**src/rtl/rail_power_sequencer_if.sv**
```systemverilog
// Board-side bundle for rail_power_sequencer.
// master: the board / host (drives the enable request and the raw power-good pins).
// slave : the sequencer (drives regulator enables and status).
interface rail_power_sequencer_if #(
    parameter int NUM_RAILS = 4
);
    logic                 enable;
    logic [NUM_RAILS-1:0] pg;
    logic [NUM_RAILS-1:0] en;
    logic                 all_good;
    logic                 fault;
    logic [3:0]           fault_rail;
    logic [2:0]           state;

    modport master (
        output enable,
        output pg,
        input  en,
        input  all_good,
        input  fault,
        input  fault_rail,
        input  state
    );

    modport slave (
        input  enable,
        input  pg,
        output en,
        output all_good,
        output fault,
        output fault_rail,
        output state
    );
endinterface

```
**src/rtl/rail_power_sequencer.sv**
```systemverilog
// N-rail power sequencer: brings regulator enables up in index order, each
// rail gated by its power-good plus a settle hold, supervises power-good while
// running, and brings rails down in reverse order. Any supervision failure
// drops every rail at once and parks in FAULT for a cooldown.
//
// Optional build macro PWRSEQ_RETRY_EN: after a fault's cooldown, with enable
// still high, retry the whole ramp up to RETRY_MAX times before LOCKOUT.
// Without it, a fault with enable held high goes straight to LOCKOUT.
//
// state     | meaning
// ----------+------------------------------------------------------------
// IDLE      | all rails off, waiting for enable
// UP_WAIT   | en[idx] asserted, waiting for pg_s[idx] (timeout = fault)
// UP_SETTLE | pg_s[idx] seen, holding before the next rail
// RUN       | all rails up, all_good=1, supervising every pg_s
// DN_WAIT   | en[idx] cleared, waiting for pg_s[idx] low (timeout is benign)
// DN_SETTLE | holding before the next lower rail is released
// FAULT     | all rails off, cooldown timer running
// LOCKOUT   | all rails off until enable is withdrawn
module rail_power_sequencer #(
    parameter int NUM_RAILS       = 4,
    parameter int CNT_W           = 16,
    parameter int TIMEOUT_CYCLES  = 40000,
    parameter int SETTLE_CYCLES   = 6400,
    parameter int COOLDOWN_CYCLES = 40000,
    parameter int RETRY_MAX       = 2
) (
    input  logic                  sysclk,
    input  logic                  reset_INV,
    rail_power_sequencer_if.slave bus
);

    localparam int               IDX_W       = (NUM_RAILS > 1) ? $clog2(NUM_RAILS) : 1;
    localparam logic [IDX_W-1:0] LAST_IDX    = IDX_W'(NUM_RAILS - 1);
    localparam logic [63:0]      CNT_MAX     = (64'd1 << CNT_W) - 64'd1;
    localparam logic [CNT_W-1:0] TIMEOUT_LD  = CNT_W'(TIMEOUT_CYCLES);
    localparam logic [CNT_W-1:0] SETTLE_LD   = CNT_W'(SETTLE_CYCLES);
    localparam logic [CNT_W-1:0] COOLDOWN_LD = CNT_W'(COOLDOWN_CYCLES);

    // Parameter sanity: refuse to elaborate an unusable configuration.
    generate
        if (NUM_RAILS < 1 || NUM_RAILS > 16) begin : g_bad_num_rails
            $error("rail_power_sequencer: NUM_RAILS must be in 1..16");
        end
        if (CNT_W < 1 || CNT_W > 63 ||
            64'(TIMEOUT_CYCLES)  > CNT_MAX ||
            64'(SETTLE_CYCLES)   > CNT_MAX ||
            64'(COOLDOWN_CYCLES) > CNT_MAX) begin : g_bad_cnt_w
            $error("rail_power_sequencer: CNT_W too narrow for a *_CYCLES value");
        end
        if (RETRY_MAX < 0) begin : g_bad_retry_max
            $error("rail_power_sequencer: RETRY_MAX must be non-negative");
        end
    endgenerate

    typedef enum logic [2:0] {
        IDLE      = 3'd0,
        UP_WAIT   = 3'd1,
        UP_SETTLE = 3'd2,
        RUN       = 3'd3,
        DN_WAIT   = 3'd4,
        DN_SETTLE = 3'd5,
        FAULT     = 3'd6,
        LOCKOUT   = 3'd7
    } state_t;

    state_t               state_q, state_d;
    logic [IDX_W-1:0]     idx_q, idx_d;
    logic [CNT_W-1:0]     timer_q, timer_d;
    logic [NUM_RAILS-1:0] en_q, en_d;
    logic [3:0]           fault_rail_q, fault_rail_d;
    logic [NUM_RAILS-1:0] pg_meta_q, pg_s_q;

`ifdef PWRSEQ_RETRY_EN
    localparam int RETRY_W = (RETRY_MAX > 0) ? $clog2(RETRY_MAX + 1) : 1;
    logic [RETRY_W-1:0] retries_q, retries_d;
`endif

    logic             up_bad, run_bad;
    logic [3:0]       low_up, low_run;
    logic [IDX_W-1:0] idx_inc, idx_dec;
    logic             timer_zero;

    assign idx_inc    = idx_q + 1'b1;
    assign idx_dec    = idx_q - 1'b1;
    assign timer_zero = (timer_q == '0);

    // Two-flop synchronizer for the asynchronous board power-good pins.
    always_ff @(posedge sysclk or negedge reset_INV) begin
        if (!reset_INV) begin
            pg_meta_q <= '0;
            pg_s_q    <= '0;
        end else begin
            pg_meta_q <= bus.pg;
            pg_s_q    <= pg_meta_q;
        end
    end

    // Lowest rail with power-good low: over all rails (RUN) and over rails 0..idx (UP_SETTLE).
    always_comb begin
        up_bad  = 1'b0;
        run_bad = 1'b0;
        low_up  = '0;
        low_run = '0;
        for (int k = NUM_RAILS - 1; k >= 0; k--) begin
            if (!pg_s_q[k]) begin
                run_bad = 1'b1;
                low_run = 4'(k);
                if (k <= int'(idx_q)) begin
                    up_bad = 1'b1;
                    low_up = 4'(k);
                end
            end
        end
    end

    // State, index, timer, enables and fault record.
    always_ff @(posedge sysclk or negedge reset_INV) begin
        if (!reset_INV) begin
            state_q      <= IDLE;
            idx_q        <= '0;
            timer_q      <= '0;
            en_q         <= '0;
            fault_rail_q <= '0;
`ifdef PWRSEQ_RETRY_EN
            retries_q    <= '0;
`endif
        end else begin
            state_q      <= state_d;
            idx_q        <= idx_d;
            timer_q      <= timer_d;
            en_q         <= en_d;
            fault_rail_q <= fault_rail_d;
`ifdef PWRSEQ_RETRY_EN
            retries_q    <= retries_d;
`endif
        end
    end

    // Next-state logic; the timer free-runs down to 0 and is reloaded on each state entry.
    always_comb begin
        state_d      = state_q;
        idx_d        = idx_q;
        en_d         = en_q;
        fault_rail_d = fault_rail_q;
        timer_d      = timer_zero ? '0 : timer_q - 1'b1;
`ifdef PWRSEQ_RETRY_EN
        retries_d    = bus.enable ? retries_q : '0;
`endif

        case (state_q)
            IDLE: begin
                en_d = '0;
                if (bus.enable) begin
                    idx_d   = '0;
                    en_d[0] = 1'b1;
                    timer_d = TIMEOUT_LD;
                    state_d = UP_WAIT;
                end
            end

            UP_WAIT: begin
                if (!pg_s_q[idx_q] && timer_zero) begin
                    en_d         = '0;
                    fault_rail_d = 4'(idx_q);
                    timer_d      = COOLDOWN_LD;
                    state_d      = FAULT;
                end else if (!bus.enable) begin
                    en_d[idx_q] = 1'b0;
                    timer_d     = TIMEOUT_LD;
                    state_d     = DN_WAIT;
                end else if (pg_s_q[idx_q]) begin
                    timer_d = SETTLE_LD;
                    state_d = UP_SETTLE;
                end
            end

            UP_SETTLE: begin
                if (up_bad) begin
                    en_d         = '0;
                    fault_rail_d = low_up;
                    timer_d      = COOLDOWN_LD;
                    state_d      = FAULT;
                end else if (!bus.enable) begin
                    en_d[idx_q] = 1'b0;
                    timer_d     = TIMEOUT_LD;
                    state_d     = DN_WAIT;
                end else if (timer_zero) begin
                    if (idx_q == LAST_IDX) begin
                        state_d = RUN;
`ifdef PWRSEQ_RETRY_EN
                        retries_d = '0;
`endif
                    end else begin
                        idx_d         = idx_inc;
                        en_d[idx_inc] = 1'b1;
                        timer_d       = TIMEOUT_LD;
                        state_d       = UP_WAIT;
                    end
                end
            end

            RUN: begin
                if (run_bad) begin
                    en_d         = '0;
                    fault_rail_d = low_run;
                    timer_d      = COOLDOWN_LD;
                    state_d      = FAULT;
                end else if (!bus.enable) begin
                    idx_d          = LAST_IDX;
                    en_d[LAST_IDX] = 1'b0;
                    timer_d        = TIMEOUT_LD;
                    state_d        = DN_WAIT;
                end
            end

            // A rail that never reports low is released anyway once the timer runs out.
            DN_WAIT: begin
                if (!pg_s_q[idx_q] || timer_zero) begin
                    timer_d = SETTLE_LD;
                    state_d = DN_SETTLE;
                end
            end

            DN_SETTLE: begin
                if (timer_zero) begin
                    if (idx_q == '0) begin
                        en_d    = '0;
                        state_d = IDLE;
                    end else begin
                        idx_d         = idx_dec;
                        en_d[idx_dec] = 1'b0;
                        timer_d       = TIMEOUT_LD;
                        state_d       = DN_WAIT;
                    end
                end
            end

            FAULT: begin
                en_d = '0;
                if (timer_zero) begin
                    if (!bus.enable) begin
                        state_d = IDLE;
`ifdef PWRSEQ_RETRY_EN
                    end else if (retries_q < RETRY_W'(RETRY_MAX)) begin
                        retries_d = retries_q + 1'b1;
                        idx_d     = '0;
                        en_d[0]   = 1'b1;
                        timer_d   = TIMEOUT_LD;
                        state_d   = UP_WAIT;
`endif
                    end else begin
                        state_d = LOCKOUT;
                    end
                end
            end

            LOCKOUT: begin
                en_d = '0;
                if (!bus.enable) begin
                    state_d = IDLE;
                end
            end

            default: begin
                en_d    = '0;
                state_d = IDLE;
            end
        endcase
    end

    assign bus.en         = en_q;
    assign bus.all_good   = (state_q == RUN);
    assign bus.fault      = (state_q == FAULT) || (state_q == LOCKOUT);
    assign bus.fault_rail = fault_rail_q;
    assign bus.state      = state_q;

endmodule

```
**src/flat_wrapper.sv**
```systemverilog
// flat-port wrapper written by rule: the top's interface ports become plain ports
module rail_power_sequencer_flat 
#(
    parameter int NUM_RAILS       = 4,
    parameter int CNT_W           = 16,
    parameter int TIMEOUT_CYCLES  = 40000,
    parameter int SETTLE_CYCLES   = 6400,
    parameter int COOLDOWN_CYCLES = 40000,
    parameter int RETRY_MAX       = 2
)
  (sysclk, reset_INV, bus_enable, bus_pg, bus_en, bus_all_good, bus_fault, bus_fault_rail, bus_state);
  rail_power_sequencer_if #(.NUM_RAILS(NUM_RAILS)) bus_i ();
  input  logic sysclk;
  input  logic reset_INV;
  input wire logic [$bits(bus_i.enable)-1:0] bus_enable;
  input wire logic [$bits(bus_i.pg)-1:0] bus_pg;
  output wire logic [$bits(bus_i.en)-1:0] bus_en;
  output wire logic [$bits(bus_i.all_good)-1:0] bus_all_good;
  output wire logic [$bits(bus_i.fault)-1:0] bus_fault;
  output wire logic [$bits(bus_i.fault_rail)-1:0] bus_fault_rail;
  output wire logic [$bits(bus_i.state)-1:0] bus_state;
  assign bus_i.enable = bus_enable;
  assign bus_i.pg = bus_pg;
  assign bus_en = bus_i.en;
  assign bus_all_good = bus_i.all_good;
  assign bus_fault = bus_i.fault;
  assign bus_fault_rail = bus_i.fault_rail;
  assign bus_state = bus_i.state;
  rail_power_sequencer #(.NUM_RAILS(NUM_RAILS), .CNT_W(CNT_W), .TIMEOUT_CYCLES(TIMEOUT_CYCLES), .SETTLE_CYCLES(SETTLE_CYCLES), .COOLDOWN_CYCLES(COOLDOWN_CYCLES), .RETRY_MAX(RETRY_MAX)) u_core (.sysclk(sysclk), .reset_INV(reset_INV), .bus(bus_i));
endmodule
```
**config.mk**
```make
export PLATFORM = asap7
export DESIGN_NAME = rail_power_sequencer_flat
export DESIGN_NICKNAME = d
export VERILOG_FILES = /design/src/rtl/rail_power_sequencer_if.sv /design/src/rtl/rail_power_sequencer.sv /design/src/flat_wrapper.sv
export SDC_FILE = /design/constraint.sdc
export NUM_CORES = 1
export LEC_CHECK = 0
export BUFFER_PORTS_ARGS = -buffer_cell BUFx2_ASAP7_75t_R
export CAP_MARGIN = 20
export CORE_UTILIZATION = 65
export CORNER = TC
export DETAILED_ROUTE_END_ITERATION = 6
export PLACE_DENSITY = 0.87
export SLEW_MARGIN = 20
export SYNTH_ARGS = -nofsm -noshare
export SYNTH_HDL_FRONTEND = slang
export SYNTH_SLANG_ARGS = --single-unit
```
**constraint.sdc**
```tcl
# times in ps, capacitances in fF
create_clock -name sysclk -period 840 [get_ports sysclk]
set_input_delay 42 -clock sysclk [delete_from_list [all_inputs] [get_ports sysclk]]
set_output_delay 42 -clock sysclk [all_outputs]
set_load 2 [all_outputs]
```
# Word-level counts from Yosys, hierarchy flattened
# Index checks and enable logic that the tools add are counted.
# word_totals
reg_bits	37
inputBits	7
output_inout_bits	13
wordCells	161
# classes
add_sub_neg	3
n_lt_le_gt_ge	9
n_eq_ne	28
muxes	89
bitwise	5
reduce_logical	19
# op_table
operator	count
$mux 16	14
$pmux 16 s6	1
$mux 4	17
$mux 3	16
$mux 2	15
$pmux 3 s8	1
$pmux 4 s6	1
$mux 1	18
$logic_not 16->1	1
$ne 2x2->1 const B	8
$sub 16x1->16 const B	1
$ne 2x1->1 const B	7
$eq 3x3->1 const B	4
$pmux 4 s3	1
$reduce_and 6->1	2
$reduce_and 10->1	1
$lt 2x3->1 const B	3
$and 4x4->4	2
$ne 4x2->1 const B	2
$not 4->4	2
$pmux 2 s4	1
$reduce_and 8->1	1
$demux 1 s2	3
$eq 3x2->1 const B	2
other kinds (21)	29

# Logic depth before layout (Yosys ltp)
# Gate-level depths: netlist of run 1.
# depth
ltp_word	11
mapped_depth	9
mapped_depth_nobuf	7

# Worst setup path before layout of run 1
# OpenSTA, ideal clock, no wires.
# synth_path
path_kind	register to register
start	reg u_core.timer_q[0]
end	reg u_core.en_q[3] (netlist: u_core.bus.en[3])
setup_ps	28.1
arrival_time_ps	330.1
required_ps	811.9
setup_slack_ps	481.7
stages_incl_launch_ff	9
n_path_buf	1
period_less_slack_ps	358.3
cell_sequence	DFFASRHQNx1 > AND4x2 > AND5x2 > AND4x1 > BUFx6f > OAI21x1 > AO221x1 > OR4x1 > AOI22x1
# synth_via
elab_chain_len	4
elab_cells_between_ends	8
cone_classes	eq/ne (3); mux (2); reduce/logical (3)
# synth_rtl
element	line	rtl
start, declared	rail_power_sequencer.sv:69	logic [CNT_W-1:0] timer_q, timer_d;
start signal, assigned	rail_power_sequencer.sv:131	timer_q <= timer_d;
$logic_not 16->1 *	rail_power_sequencer.sv:86	assign timer_zero = (timer_q == '0);
$logic_and 1x1->1	rail_power_sequencer.sv:163	if (!pg_s_q[idx_q] && timer_zero) begin
$ne 3x2->1 (no line) or $mux 4 (tied branches)	n/a	
$reduce_and 6->1 (no line) or $pmux 4 s6 (tied branches)	n/a	
end signal, assigned	rail_power_sequencer.sv:132	en_q <= en_d;
end, declared	rail_power_sequencer.sv:70	logic [NUM_RAILS-1:0] en_q, en_d;
# Mark *: on every way between the ends. The rest lies on a longest branch, timed or not.
# A chain may end at the register's enable or synchronous reset.

# Worst setup path in the final report of run 1
# layout_path
start	reg u_core.state_q[1] (netlist: u_core.bus.state[1])
end	reg u_core.en_q[0] (netlist: u_core.bus.en[0])
# layout_via
elab_chain_len	4
elab_cells_between_ends	16
cone_classes	eq/ne (11); mux (1); reduce/logical (4)
# layout_rtl
element	line	rtl
start, declared	rail_power_sequencer.sv:67	state_t state_q, state_d;
start signal, assigned	rail_power_sequencer.sv:129	state_q <= state_d;
$eq 3x3->1	rail_power_sequencer.sv:151	case (state_q)
$reduce_or 2->1 (no line)	n/a	
$reduce_bool 6->1 (no line)	n/a	
$reduce_and 6->1 (no line)	n/a	
# Several ways; a longest one is shown, not always the timed one.

==> impl_metrics.yaml, run 1 <==
route:
  first_pass_iters: 4
  dr_wl_m4_um: 79
  final_antenna_net_count: 0
  wl_um: 723
  wl_per_cell_um: 1.86
  vias: 2869
  via_per_inst: 7.39
  drtIter0Drc: 79
  drcViolationCount: 0
  m2_length_um: 251
  wl_m3_um: 375
clocking:
  clk_latency_ps: 54
  postCtsSetupBuffers: 0
  cts.clk_slew.worst_paths_ps: 36
  cts_inserted_buffers: 5
  cts_tree: "built"
  cts.sinks: 35
  cts_buffer_depth: 2
  cts-resized-gates: 0
  cts.htree.levels: 2
  root_buffer: "BUFx2"
timing:
  fin_skew_ps: 5.93
  hold_viol: 0
  layout_min_cycle_time_ps: 457
  slew_violations: 0
  tightest_slew_ps: 150
  finalSetupTns_ps: 0
  fmax_ghz: 2.19
  relSlewSlack_pct: 53.2
  rsz0062_at_grt: "no"
  setup_violations: 0
  layout_worst_path_cycle_share_pct: 54.5
worst_setup_path:
  timing.rr.start: "u_core.bus.state[1]"
  cp.arrival_ps: 509
  cp-end-kind: "flop"
  crit_path_top_delay_cell: "DFFASRHQNx1"
  worstSetupStartpoint: "u_core.bus.state[1]"
  timing_worst_setup_path_type: "reg2reg"
  critPathRequiredTime_ps: 892
  r2r_slack_ps: 383
  slowest_delay_ps: 121
  path_cells: "INVx1, NAND2x1, AOI211x1, AO33x2, AO211x2, OR5x1, OA22x2"
  cp-start-kind: "flop"
  path_max_fanout: 17
global_routing:
  grt_max_degree: 36
  grt_pass1_wl_um: 1190
  gr-usage-all-layers_pct: 10.1
  grt_pass1_vias: 2553
  grt_overflow_total: 0
logic_synthesis:
  synth.avg_cell_area_um2: 0.137
  synth_area_um2: 38.3
  yosys_warnings: 1
  synth_cells: 280
  synth-seq-area-share_pct: 34.7
  synth.distinct_cells: 41
  synth-seq-cells: 35
cells_and_area:
  area_growth_pct: 10.4
  nFillCells: 301
  final_cell_mix: "DFFASRHQNx1, TIEHIx1, BUFx2, AO21x1, OA21x2"
  diodes: 0
  drive_above_1_share_pct: 34.0
  final_nets: 338
floorplan:
  die_w_um: 9.67
  die_h_um: 9.67
  core_area_um2: 57.6
  start_util_pct: 66.5
  num_rows: 28
  dieArea_um2: 93.5
  ios: 20
hold_path:
  hp-class: "in2async"
power_and_ir_drop:
  total_power_uw: 331
  vdd_drop_max_v: 0.00161
  powerDensity_nw_per_um2: 7840
  p_leak_uw: 0.0289
run_status:
  status: "finished clean"
flow_run:
  cap_violations: 0
placed_design:
  hpwl_um: 535
  gp_congestion: 0.563
  io_buffers: 17
## layout make-up
type / count / area, um2 / share of cell area [%]
multi-input cells: 206 / 22.4 / 53.0
flip-flops and latches: 35 / 13.3 / 31.4
repair buffers: 25 / 1.82 / 4.31
well taps: 56 / 1.63 / 3.86
tie cells: 37 / 1.62 / 3.83
inverters: 21 / 0.933 / 2.21
clock buffers: 6 / 0.437 / 1.04
clock inverters: 2 / 0.146 / 0.345
## critical path, delay by kind of cell (launching register included)
family / cells / cell delay (ps)
AOI/OAI and AO/OA: 4 / 163
and+or+nand+nor: 2 / 95
buffers and inverters: 1 / 73
DFF: 1 / 121
## power by group
group	internal [uW]	total, uW	switching (uW)	leakage, uW
clock	8.19	25.5	17.3	0.000563
combinational	108	212	103	0.0224
sequential	64.3	94.0	29.7	0.00594
## Yosys cell counts
master,n,area [um2]
DFFASRHQNx1,35,13.3
AO21x1,25,2.19
OA21x2,24,2.45
AND2x2,22,1.92
INVx1,20,0.875
AND3x1,19,1.66
AOI21x1,15,1.75
NAND2x1,14,1.22
OR3x1,14,1.22
NOR2x1,11,0.962
BUFx2,10,0.729
XNOR2x2,7,1.12
OA211x2,6,0.700
OAI21x1,5,0.583
OR4x1,5,0.510
AO32x1,4,0.467
AND4x1,3,0.306
AO211x2,3,0.700
AO221x1,3,0.437
AOI211x1,3,0.525
BUFx8,3,0.525
OA22x2,3,0.437
OR2x2,3,0.262
AO31x2,2,0.467
AOI221x1,2,0.408
BUFx3,2,0.175
OR5x1,2,0.233
XOR2x2,2,0.321
AND2x4,1,0.146
AND4x2,1,0.117
AND5x1,1,0.117
AND5x2,1,0.292
AO33x2,1,0.146
AOI22x1,1,0.146
BUFx6f,1,0.146
INVx2,1,0.0583
OA221x2,1,0.233
OA31x2,1,0.219
OR2x4,1,0.117
TIEHIx1,1,0.0437
TIELOx1,1,0.0437
## metrics by stage
step,hold WS (ps),area [um2],utilization [%],instances,setup slack (ps)
2_1_floorplan,20.8,39.8,-,315,482
3_3_place_gp,47.4,41.1,71.4,372,404
3_5_place_dp,47.5,41.1,71.4,372,397
4_1_cts,0.278,42.0,72.9,384,393
5_1_grt,11.0,42.3,73.4,388,366
6_report,7.91,42.3,73.4,388,383
## final timing paths
check	endpoint	depth (start not counted)
max	u_core.bus.en[0]	7
min	u_core.timer_q[9]	1
max reg2reg	u_core.bus.en[0]	7
min reg2reg	u_core.pg_s_q[1]	1
max in group asynchronous	u_core.pg_s_q[0]	1
min in group sysclk	u_core.pg_meta_q[3]	3
## cell families after synthesis
| kind of cell | after synthesis | share of synthesized area, % |
|---|---|---|
| compound gates | 99 | 31.0 |
| simple gates | 98 | 23.8 |
| buf+inv | 37 | 6.55 |
| flops | 35 | 34.7 |
| xor+xnor | 9 | 3.77 |
| other cells | 2 | 0.229 |
## routing by layer
layer / global-route usage [%] / part of all wire (%) / up-vias
M7: 0 / 0 / -
M6: 0 / 0 / 0
M5: 2.37 / 2.1 / 0
M4: 2.77 / 11 / 21
M3: 20.6 / 52 / 212
M2: 23.6 / 35 / 1567
M1: - / - / 1069
## flip-flops by register name (all words and copies together), names as in the netlist
name                   cells
u_core.bus.en              4
u_core.bus.state           3
u_core.bus.fault_rail      2
u_core.pg_s_q              4
u_core.idx_q               2
u_core.timer_q            16
u_core.pg_meta_q           4
## repair_timing
action | in CTS | in global routing
hold endpoints to repair | 4 | 4
endpoints found under the setup margin | 0 | 0
hold buffers | 4 | 4
(Power assumes the default switching activity.)
==> run 2, diff against run 1 <==
--- a/config.mk
+++ b/config.mk
@@ -5,12 +5,13 @@
 export SDC_FILE = /design/constraint.sdc
 export NUM_CORES = 1
 export LEC_CHECK = 0
+export ABC_AREA = 1
 export BUFFER_PORTS_ARGS = -buffer_cell BUFx2_ASAP7_75t_R
 export CAP_MARGIN = 20
-export CORE_UTILIZATION = 65
+export CORE_UTILIZATION = 62
 export CORNER = TC
 export DETAILED_ROUTE_END_ITERATION = 6
-export PLACE_DENSITY = 0.87
+export PLACE_DENSITY = 0.83
 export SLEW_MARGIN = 20
 export SYNTH_ARGS = -nofsm -noshare
 export SYNTH_HDL_FRONTEND = slang
==> constraint.sdc (replaced) <==
# times in ps, capacitances in fF
create_clock -name sysclk -period 480 [get_ports sysclk]
set_input_delay 24 -clock sysclk [delete_from_list [all_inputs] [get_ports sysclk]]
set_output_delay 24 -clock sysclk [all_outputs]
set_load 2 [all_outputs]
==> run 2 against run 1 <==
Effect of this change: clock power rose by 100%; total power rose by 89%; sequential power rose by 51%; combinational power rose by 100%; global-route usage fell by 1.1 points; synthesized cell count rose by 24%; critical path depth rose by 3; core utilization fell by 3.3 points; fmax rose by 19%; wire length rose by 5.9%; die area rose by 18%; count of clock-buffer cells in the layout rose by 1; critical endpoint is now u_core.timer_q[1].
==> impl_metrics.yaml, run 2 <==
logic_synthesis:
  synth_top_area_share_pct: 29.7
  synth-main-ff-cell: "DFFASRHQNx1"
  synth-seq-cells: 35
  post-synth-top-count-cell: "NAND2x1"
  synth_area_um2: 44.6
  ys_async_sr_fraction_pct: 100
  synth.avg_cell_area_um2: 0.129
  synth-seq-area-share_pct: 29.7
  synth_area_leaders: "DFFASRHQNx1, NAND2x1, OAI21x1, NOR2x1, NOR2x2"
  synth.distinct_cells: 37
  synth_common_cells: "NAND2x1, INVx1, DFFASRHQNx1, NOR2x1, OAI21x1"
  synth_cells: 347
  synth_area_leader_cell: "DFFASRHQNx1"
  yosys_warnings: 1
timing:
  relSlewSlack_pct: 52.0
  fin_skew_ps: 5.05
  slew_violations: 0
  hold_viol: 0
  rsz0062_at_grt: "no"
  tightest_slew_ps: 154
  finalSetupTns_ps: 0
  layout_min_cycle_time_ps: 384
  setup_violations: 0
  layout_worst_path_cycle_share_pct: 79.9
  fmax_ghz: 2.61
floorplan:
  die_w_um: 10.5
  core_area_um2: 70.5
  die_h_um: 10.5
  dieArea_um2: 110
  start_util_pct: 63.3
  num_rows: 31
  ios: 20
clocking:
  cts_buffer_depth: 2
  cts-resized-gates: 0
  cts_inserted_buffers: 5
  clk_latency_ps: 53
  cts.clk_slew.worst_paths_ps: 35
  postCtsSetupBuffers: 0
  cts.htree.levels: 2
  cts.sinks: 35
  cts_tree: "built"
  root_buffer: "BUFx2"
  cts_hold_buffers: 13
worst_setup_path:
  path_max_fanout: 10
  crit_path_top_delay_cell: "DFFASRHQNx1"
  slowest_delay_ps: 104
  cp.arrival_ps: 417
  cp-end-kind: "flop"
  critPathRequiredTime_ps: 513
  cp-start-kind: "flop"
  path_cells: "INVx4, NOR2x1, OAI21x1, NAND2x1, INVx2, NOR2x1, AO21x2, NOR2x1, AO21x2, NOR2x2"
  crit_top_cell: "NOR2x1"
  timing_worst_setup_path_type: "reg2reg"
route:
  top_layer_used: "M5"
  first_pass_iters: 3
  m2_length_um: 274
  via_per_inst: 6.34
  wl_m3_um: 419
  wl_um: 766
  final_antenna_net_count: 0
  drcViolationCount: 0
  drtIter0Drc: 73
  wl_per_cell_um: 1.63
  dr_wl_m4_um: 58
  vias: 2975
cells_and_area:
  final_nets: 413
  layout_commonest_cell: "NAND2x1"
  final_area_um2: 49.5
  largest_register_ffs: 16
  final_cell_mix: "NAND2x1, INVx1, BUFx2"
  area_growth_pct: 10.8
  regMostFlops: "u_core.timer_q"
  diodes: 0
  drive_above_1_share_pct: 28.0
  final_core_util_pct: 70.1
flow_run:
  cap_violations: 0
hold_path:
  hp-class: "in2async"
global_routing:
  grt_pass1_vias: 2877
  grt_overflow_total: 0
  grt_pass1_wl_um: 1310
  grt_max_degree: 36
  gr-usage-all-layers_pct: 9.08
placed_design:
  placed_area_um2: 47.8
  hpwl_um: 614
  gp_congestion: 0.554
  io_buffers: 17
power_and_ir_drop:
  vdd_drop_max_v: 0.00332
  p_leak_uw: 0.0349
  powerDensity_nw_per_um2: 12600
run_status:
  status: "finished clean"
## run 2: cell types whose count changed in the layout (fill, tap and decap cells not counted), moves of 6 or more
cell / delta
NAND2x1: +28
OAI21x1: +25
NOR2x1: +24
INVx1: +18
OA21x2: -17
NOR2x2: +14
NAND3x1: +11
NAND2x2: +9
OR3x1: -9
AO21x1: -7
NOR3x1: +6
## run 2: cells by family (layout without fill, tap and decap cells)
logic type,after synthesis,after routing,share of synthesized area [%]
flip-flops,35,35,29.7
XOR/XNOR,12,12,4.31
AND/OR/NAND/NOR,160,160,38.2
other,2,37,0.196
AO/OA/AOI/OAI,78,78,19.1
buffers and inverters,60,85,8.52
## run 2: path summary, 6_finish.rpt
kind | from | to | slack, ps | cells past startpoint
worst max-delay path | u_core.idx_q[0] | u_core.timer_q[1] | 96 | 10
worst min-delay path | reset_INV | u_core.timer_q[3] | 9 | 2
worst max register to register | u_core.idx_q[0] | u_core.timer_q[1] | 96 | 10
worst min register to register | u_core.pg_meta_q[2] | u_core.pg_s_q[2] | 43 | 1
max in group asynchronous | reset_INV | u_core.bus.state[1] | 436 | 2
min in group sysclk | bus_pg[0] | u_core.pg_meta_q[0] | 16 | 4
## run 2: per-stage QoR
stage | power, uW | cells | hold slack (ps) | worst slack, ps
2_1_floorplan | 546 | 382 | 2.84 | 154
3_3_place_gp | 568 | 448 | 29.3 | 110
3_5_place_dp | 572 | 448 | 29.5 | 102
4_1_cts | 626 | 469 | 9.96 | 99.9
5_1_grt | 650 | 469 | 9.00 | 89.1
6_report | 624 | 469 | 8.97 | 96.5
## run 2: area by class of cell
type	count	area, um2
clock inverters	1	0.0875
repair buffers	30	2.19
inverters	47	2.36
clock buffers	7	0.642
flip-flops and latches	35	13.3
fillers	408	21.1
well taps	62	1.81
tie cells	37	1.62
multi-input cells	250	27.5
## run 2: critical path: cells and delay by family, from the launching register on
| family | cells | cell delay (ps) |
|---|---|---|
| and+or+nand+nor | 5 | 94 |
| AOI/OAI and AO/OA | 3 | 102 |
| buffers and inverters | 2 | 57 |
| DFF | 1 | 104 |
## run 2: per-layer routing
| layer | track usage (%) | vias to the layer above |
|---|---|---|
| M7 | 0 | - |
| M6 | 0 | 0 |
| M5 | 1.57 | 0 |
| M4 | 1.95 | 22 |
| M1 | - | 1185 |
| M3 | 20.4 | 145 |
| M2 | 19.8 | 1623 |
## run 2: power breakdown
part,internal (uW),switching [uW]
clock,22.3,29.6
sequential,108,34.5
combinational,170,260
==> run 3, diff against run 2 <==
--- a/config.mk
+++ b/config.mk
@@ -8,10 +8,10 @@
 export ABC_AREA = 1
 export BUFFER_PORTS_ARGS = -buffer_cell BUFx2_ASAP7_75t_R
 export CAP_MARGIN = 20
-export CORE_UTILIZATION = 62
+export CORE_UTILIZATION = 56
 export CORNER = TC
 export DETAILED_ROUTE_END_ITERATION = 6
-export PLACE_DENSITY = 0.83
+export PLACE_DENSITY = 0.79
 export SLEW_MARGIN = 20
 export SYNTH_ARGS = -nofsm -noshare
 export SYNTH_HDL_FRONTEND = slang
==> constraint.sdc (replaced) <==
# times in ps, capacitances in fF
create_clock -name sysclk -period 330 [get_ports sysclk]
set_input_delay 16.5 -clock sysclk [delete_from_list [all_inputs] [get_ports sysclk]]
set_output_delay 16.5 -clock sysclk [all_outputs]
set_load 2 [all_outputs]
==> run 3 against run 2 <==
Effect of this change: the flow now finishes with violations (negative hold slack); final cell count up 9.0%; cell area rose by 8.4%; first-iteration DRC count shrank 32%; critical endpoint unchanged.
==> impl_metrics.yaml, run 3 (synthesis gave the netlist of run 2 again) <==
clocking:
  cts.sinks: 35
  root_buffer: "BUFx2"
  cts.clk_slew.worst_paths_ps: 39
  clk_latency_ps: 55
  cts_inserted_buffers: 5
  cts_buffer_depth: 2
  cts.htree.levels: 2
  cts_tree: "built"
cells_and_area:
  drive_above_1_share_pct: 34.9
  seqCellArea_um2: 13.3
  nFillCells: 409
  largest_register_ffs: 16
  multi_input_area_um2: 27.7
  diodes: 0
  final_cell_mix: "NAND2x1, INVx1"
  area_growth_pct: 20.1
  final_core_util_pct: 70.1
  regMostFlops: "u_core.timer_q"
  layout_commonest_cell: "NAND2x1"
  final_nets: 453
  layout.cells.non_filler: 511
timing:
  holdWs_ps: -3.04
  hold_viol: 5
  setup_violations: 0
  fmax_ghz: 3.10
  layout_worst_path_cycle_share_pct: 97.7
  tightest_slew_ps: 153
  finalSetupTns_ps: 0
  layout_min_cycle_time_ps: 322
  fin_skew_ps: 6.32
  slew_violations: 0
  relSlewSlack_pct: 52.3
worst_setup_path:
  cp.arrival_ps: 360
  cp-start-kind: "flop"
  path_max_fanout: 7
  timing_worst_setup_path_type: "reg2reg"
  cp_top_family: "simple AND/OR/NAND/NOR gates"
  slowest_delay_ps: 94
  crit_top_cell: "NOR2x1"
  critPathRequiredTime_ps: 368
  timing.rr.start: "u_core.pg_s_q[1]"
  reg2reg_depth: 10
  path_buf_inv: 2
  path_cells: "NOR2x1, AND2x4, AND3x4, INVx3, NAND2x1, NOR2x1, AND2x2, AO21x2, BUFx6f, NOR2x2"
  cp-end-kind: "flop"
  crit_path_top_delay_cell: "DFFASRHQNx1"
  r2r_end: "u_core.timer_q[1]"
  r2r_slack_ps: 8
power_and_ir_drop:
  internal_power_uw: 499
  vdd_drop_max_v: 0.00506
  p_comb_share_pct: 73.6
  switching_share_pct: 49.9
  pwr-share-clk_pct: 7.9
  netSwitchingPower_uw: 498
  p_seq_share_pct: 18.5
  powerDensity_nw_per_um2: 18600
  p_leak_uw: 0.0419
global_routing:
  grt_overflow_total: 0
  grt_pass1_vias: 2980
  gr-usage-all-layers_pct: 8.72
  grt_max_degree: 36
  grt_pass1_wl_um: 1360
placed_design:
  io_buffers: 17
  gp_congestion: 0.521
  hpwl_um: 670
  dpl.cell_count: 473
route:
  final_antenna_net_count: 0
  drcViolationCount: 0
  vias: 3149
  via_per_inst: 6.16
  wl_per_cell_um: 1.62
  wl_um: 828
  drtIter0Drc: 50
  first_pass_iters: 3
run_status:
  status: "complete, but fails checks"
  violations: "negative hold slack"
floorplan:
  die_h_um: 10.9
  ios: 20
  dieArea_um2: 119
  start_util_pct: 58.3
  die_w_um: 10.9
  core_area_um2: 76.5
  num_rows: 32
hold_path:
  hp-class: "in2async"
flow_run:
  cap_violations: 0
[run 3: cell types whose count changed in the layout (fill, tap and decap cells not counted), sizes merged]
cell	change
INV	+1
BUF	+39
[run 3: cell type report]
cell class	instances	share of cell area, %
Tap cell	64	3.48
Inverter	47	4.46
Multi-Input combinational cell	250	51.6
Tie cell	37	3.02
Timing Repair Buffer	70	11.3
Clock inverter	2	0.326
Clock buffer	6	1.06
Sequential cell	35	24.7
[run 3: through the flow]
stage	power (uW)	setup WS (ps)	cell area [um2]
finish	998	7.62	53.6
global route	1030	-0.187	53.6
CTS	980	4.39	52.2
detailed placement	874	-7.79	50.0
global placement	867	-3.60	50.0
floorplan	794	4.49	46.2
[run 3: what timing repair did]
| item | 4_1_cts | 5_1_grt |
|---|---|---|
| hold endpoints to repair | 39 | 0 |
| resized for setup | 0 | 6 |
| setup endpoints to repair | 10 | 22 |
| pin swaps | 0 | 7 |
| setup buffers | 4 | 13 |
| hold buffers | 13 | 0 |
[run 3: worst max-delay path by stage]
stage | depth (start not counted) | slack, ps | start | to
2_1_floorplan | 10 | 4 | u_core.timer_q[0] | u_core.timer_q[0]
3_3_place_gp | 9 | -4 | u_core.pg_s_q[2] | u_core.timer_q[1]
3_5_place_dp | 9 | -8 | u_core.pg_s_q[1] | u_core.timer_q[1]
4_1_cts | 10 | 4 | u_core.pg_s_q[1] | u_core.timer_q[14]
5_1_grt | 10 | -0.2 | u_core.pg_s_q[1] | u_core.timer_q[3]
6_report | 10 | 8 | u_core.pg_s_q[1] | u_core.timer_q[1]
[run 3: worst register-to-register path, delay by kind of cell (launching register included)]
| kind | cells | stage delay, ps |
|---|---|---|
| AND/OR/NAND/NOR | 7 | 146 |
| flip-flops | 1 | 94 |
| buffers and inverters | 2 | 34 |
| AO/OA/AOI/OAI | 1 | 32 |
[run 3: layer usage]
layer | GRT usage, % | routed length (um) | vias to the layer above
M1 | - | - | 1265
M5 | 2.00 | 16 | 0
M6 | 0 | 0 | 0
M4 | 1.86 | 70 | 24
M2 | 19.6 | 297 | 1698
M7 | 0 | 0 | -
M3 | 18.7 | 444 | 162
[run 3: power by group through the flow]
stage	Sequential, uW	Clock [uW]	Combinational [uW]
floorplan	189	0	605
global placement	193	0	674
detailed placement	194	0	681
CTS	190	79.1	711
global route	187	82.7	764
finish	185	78.4	734
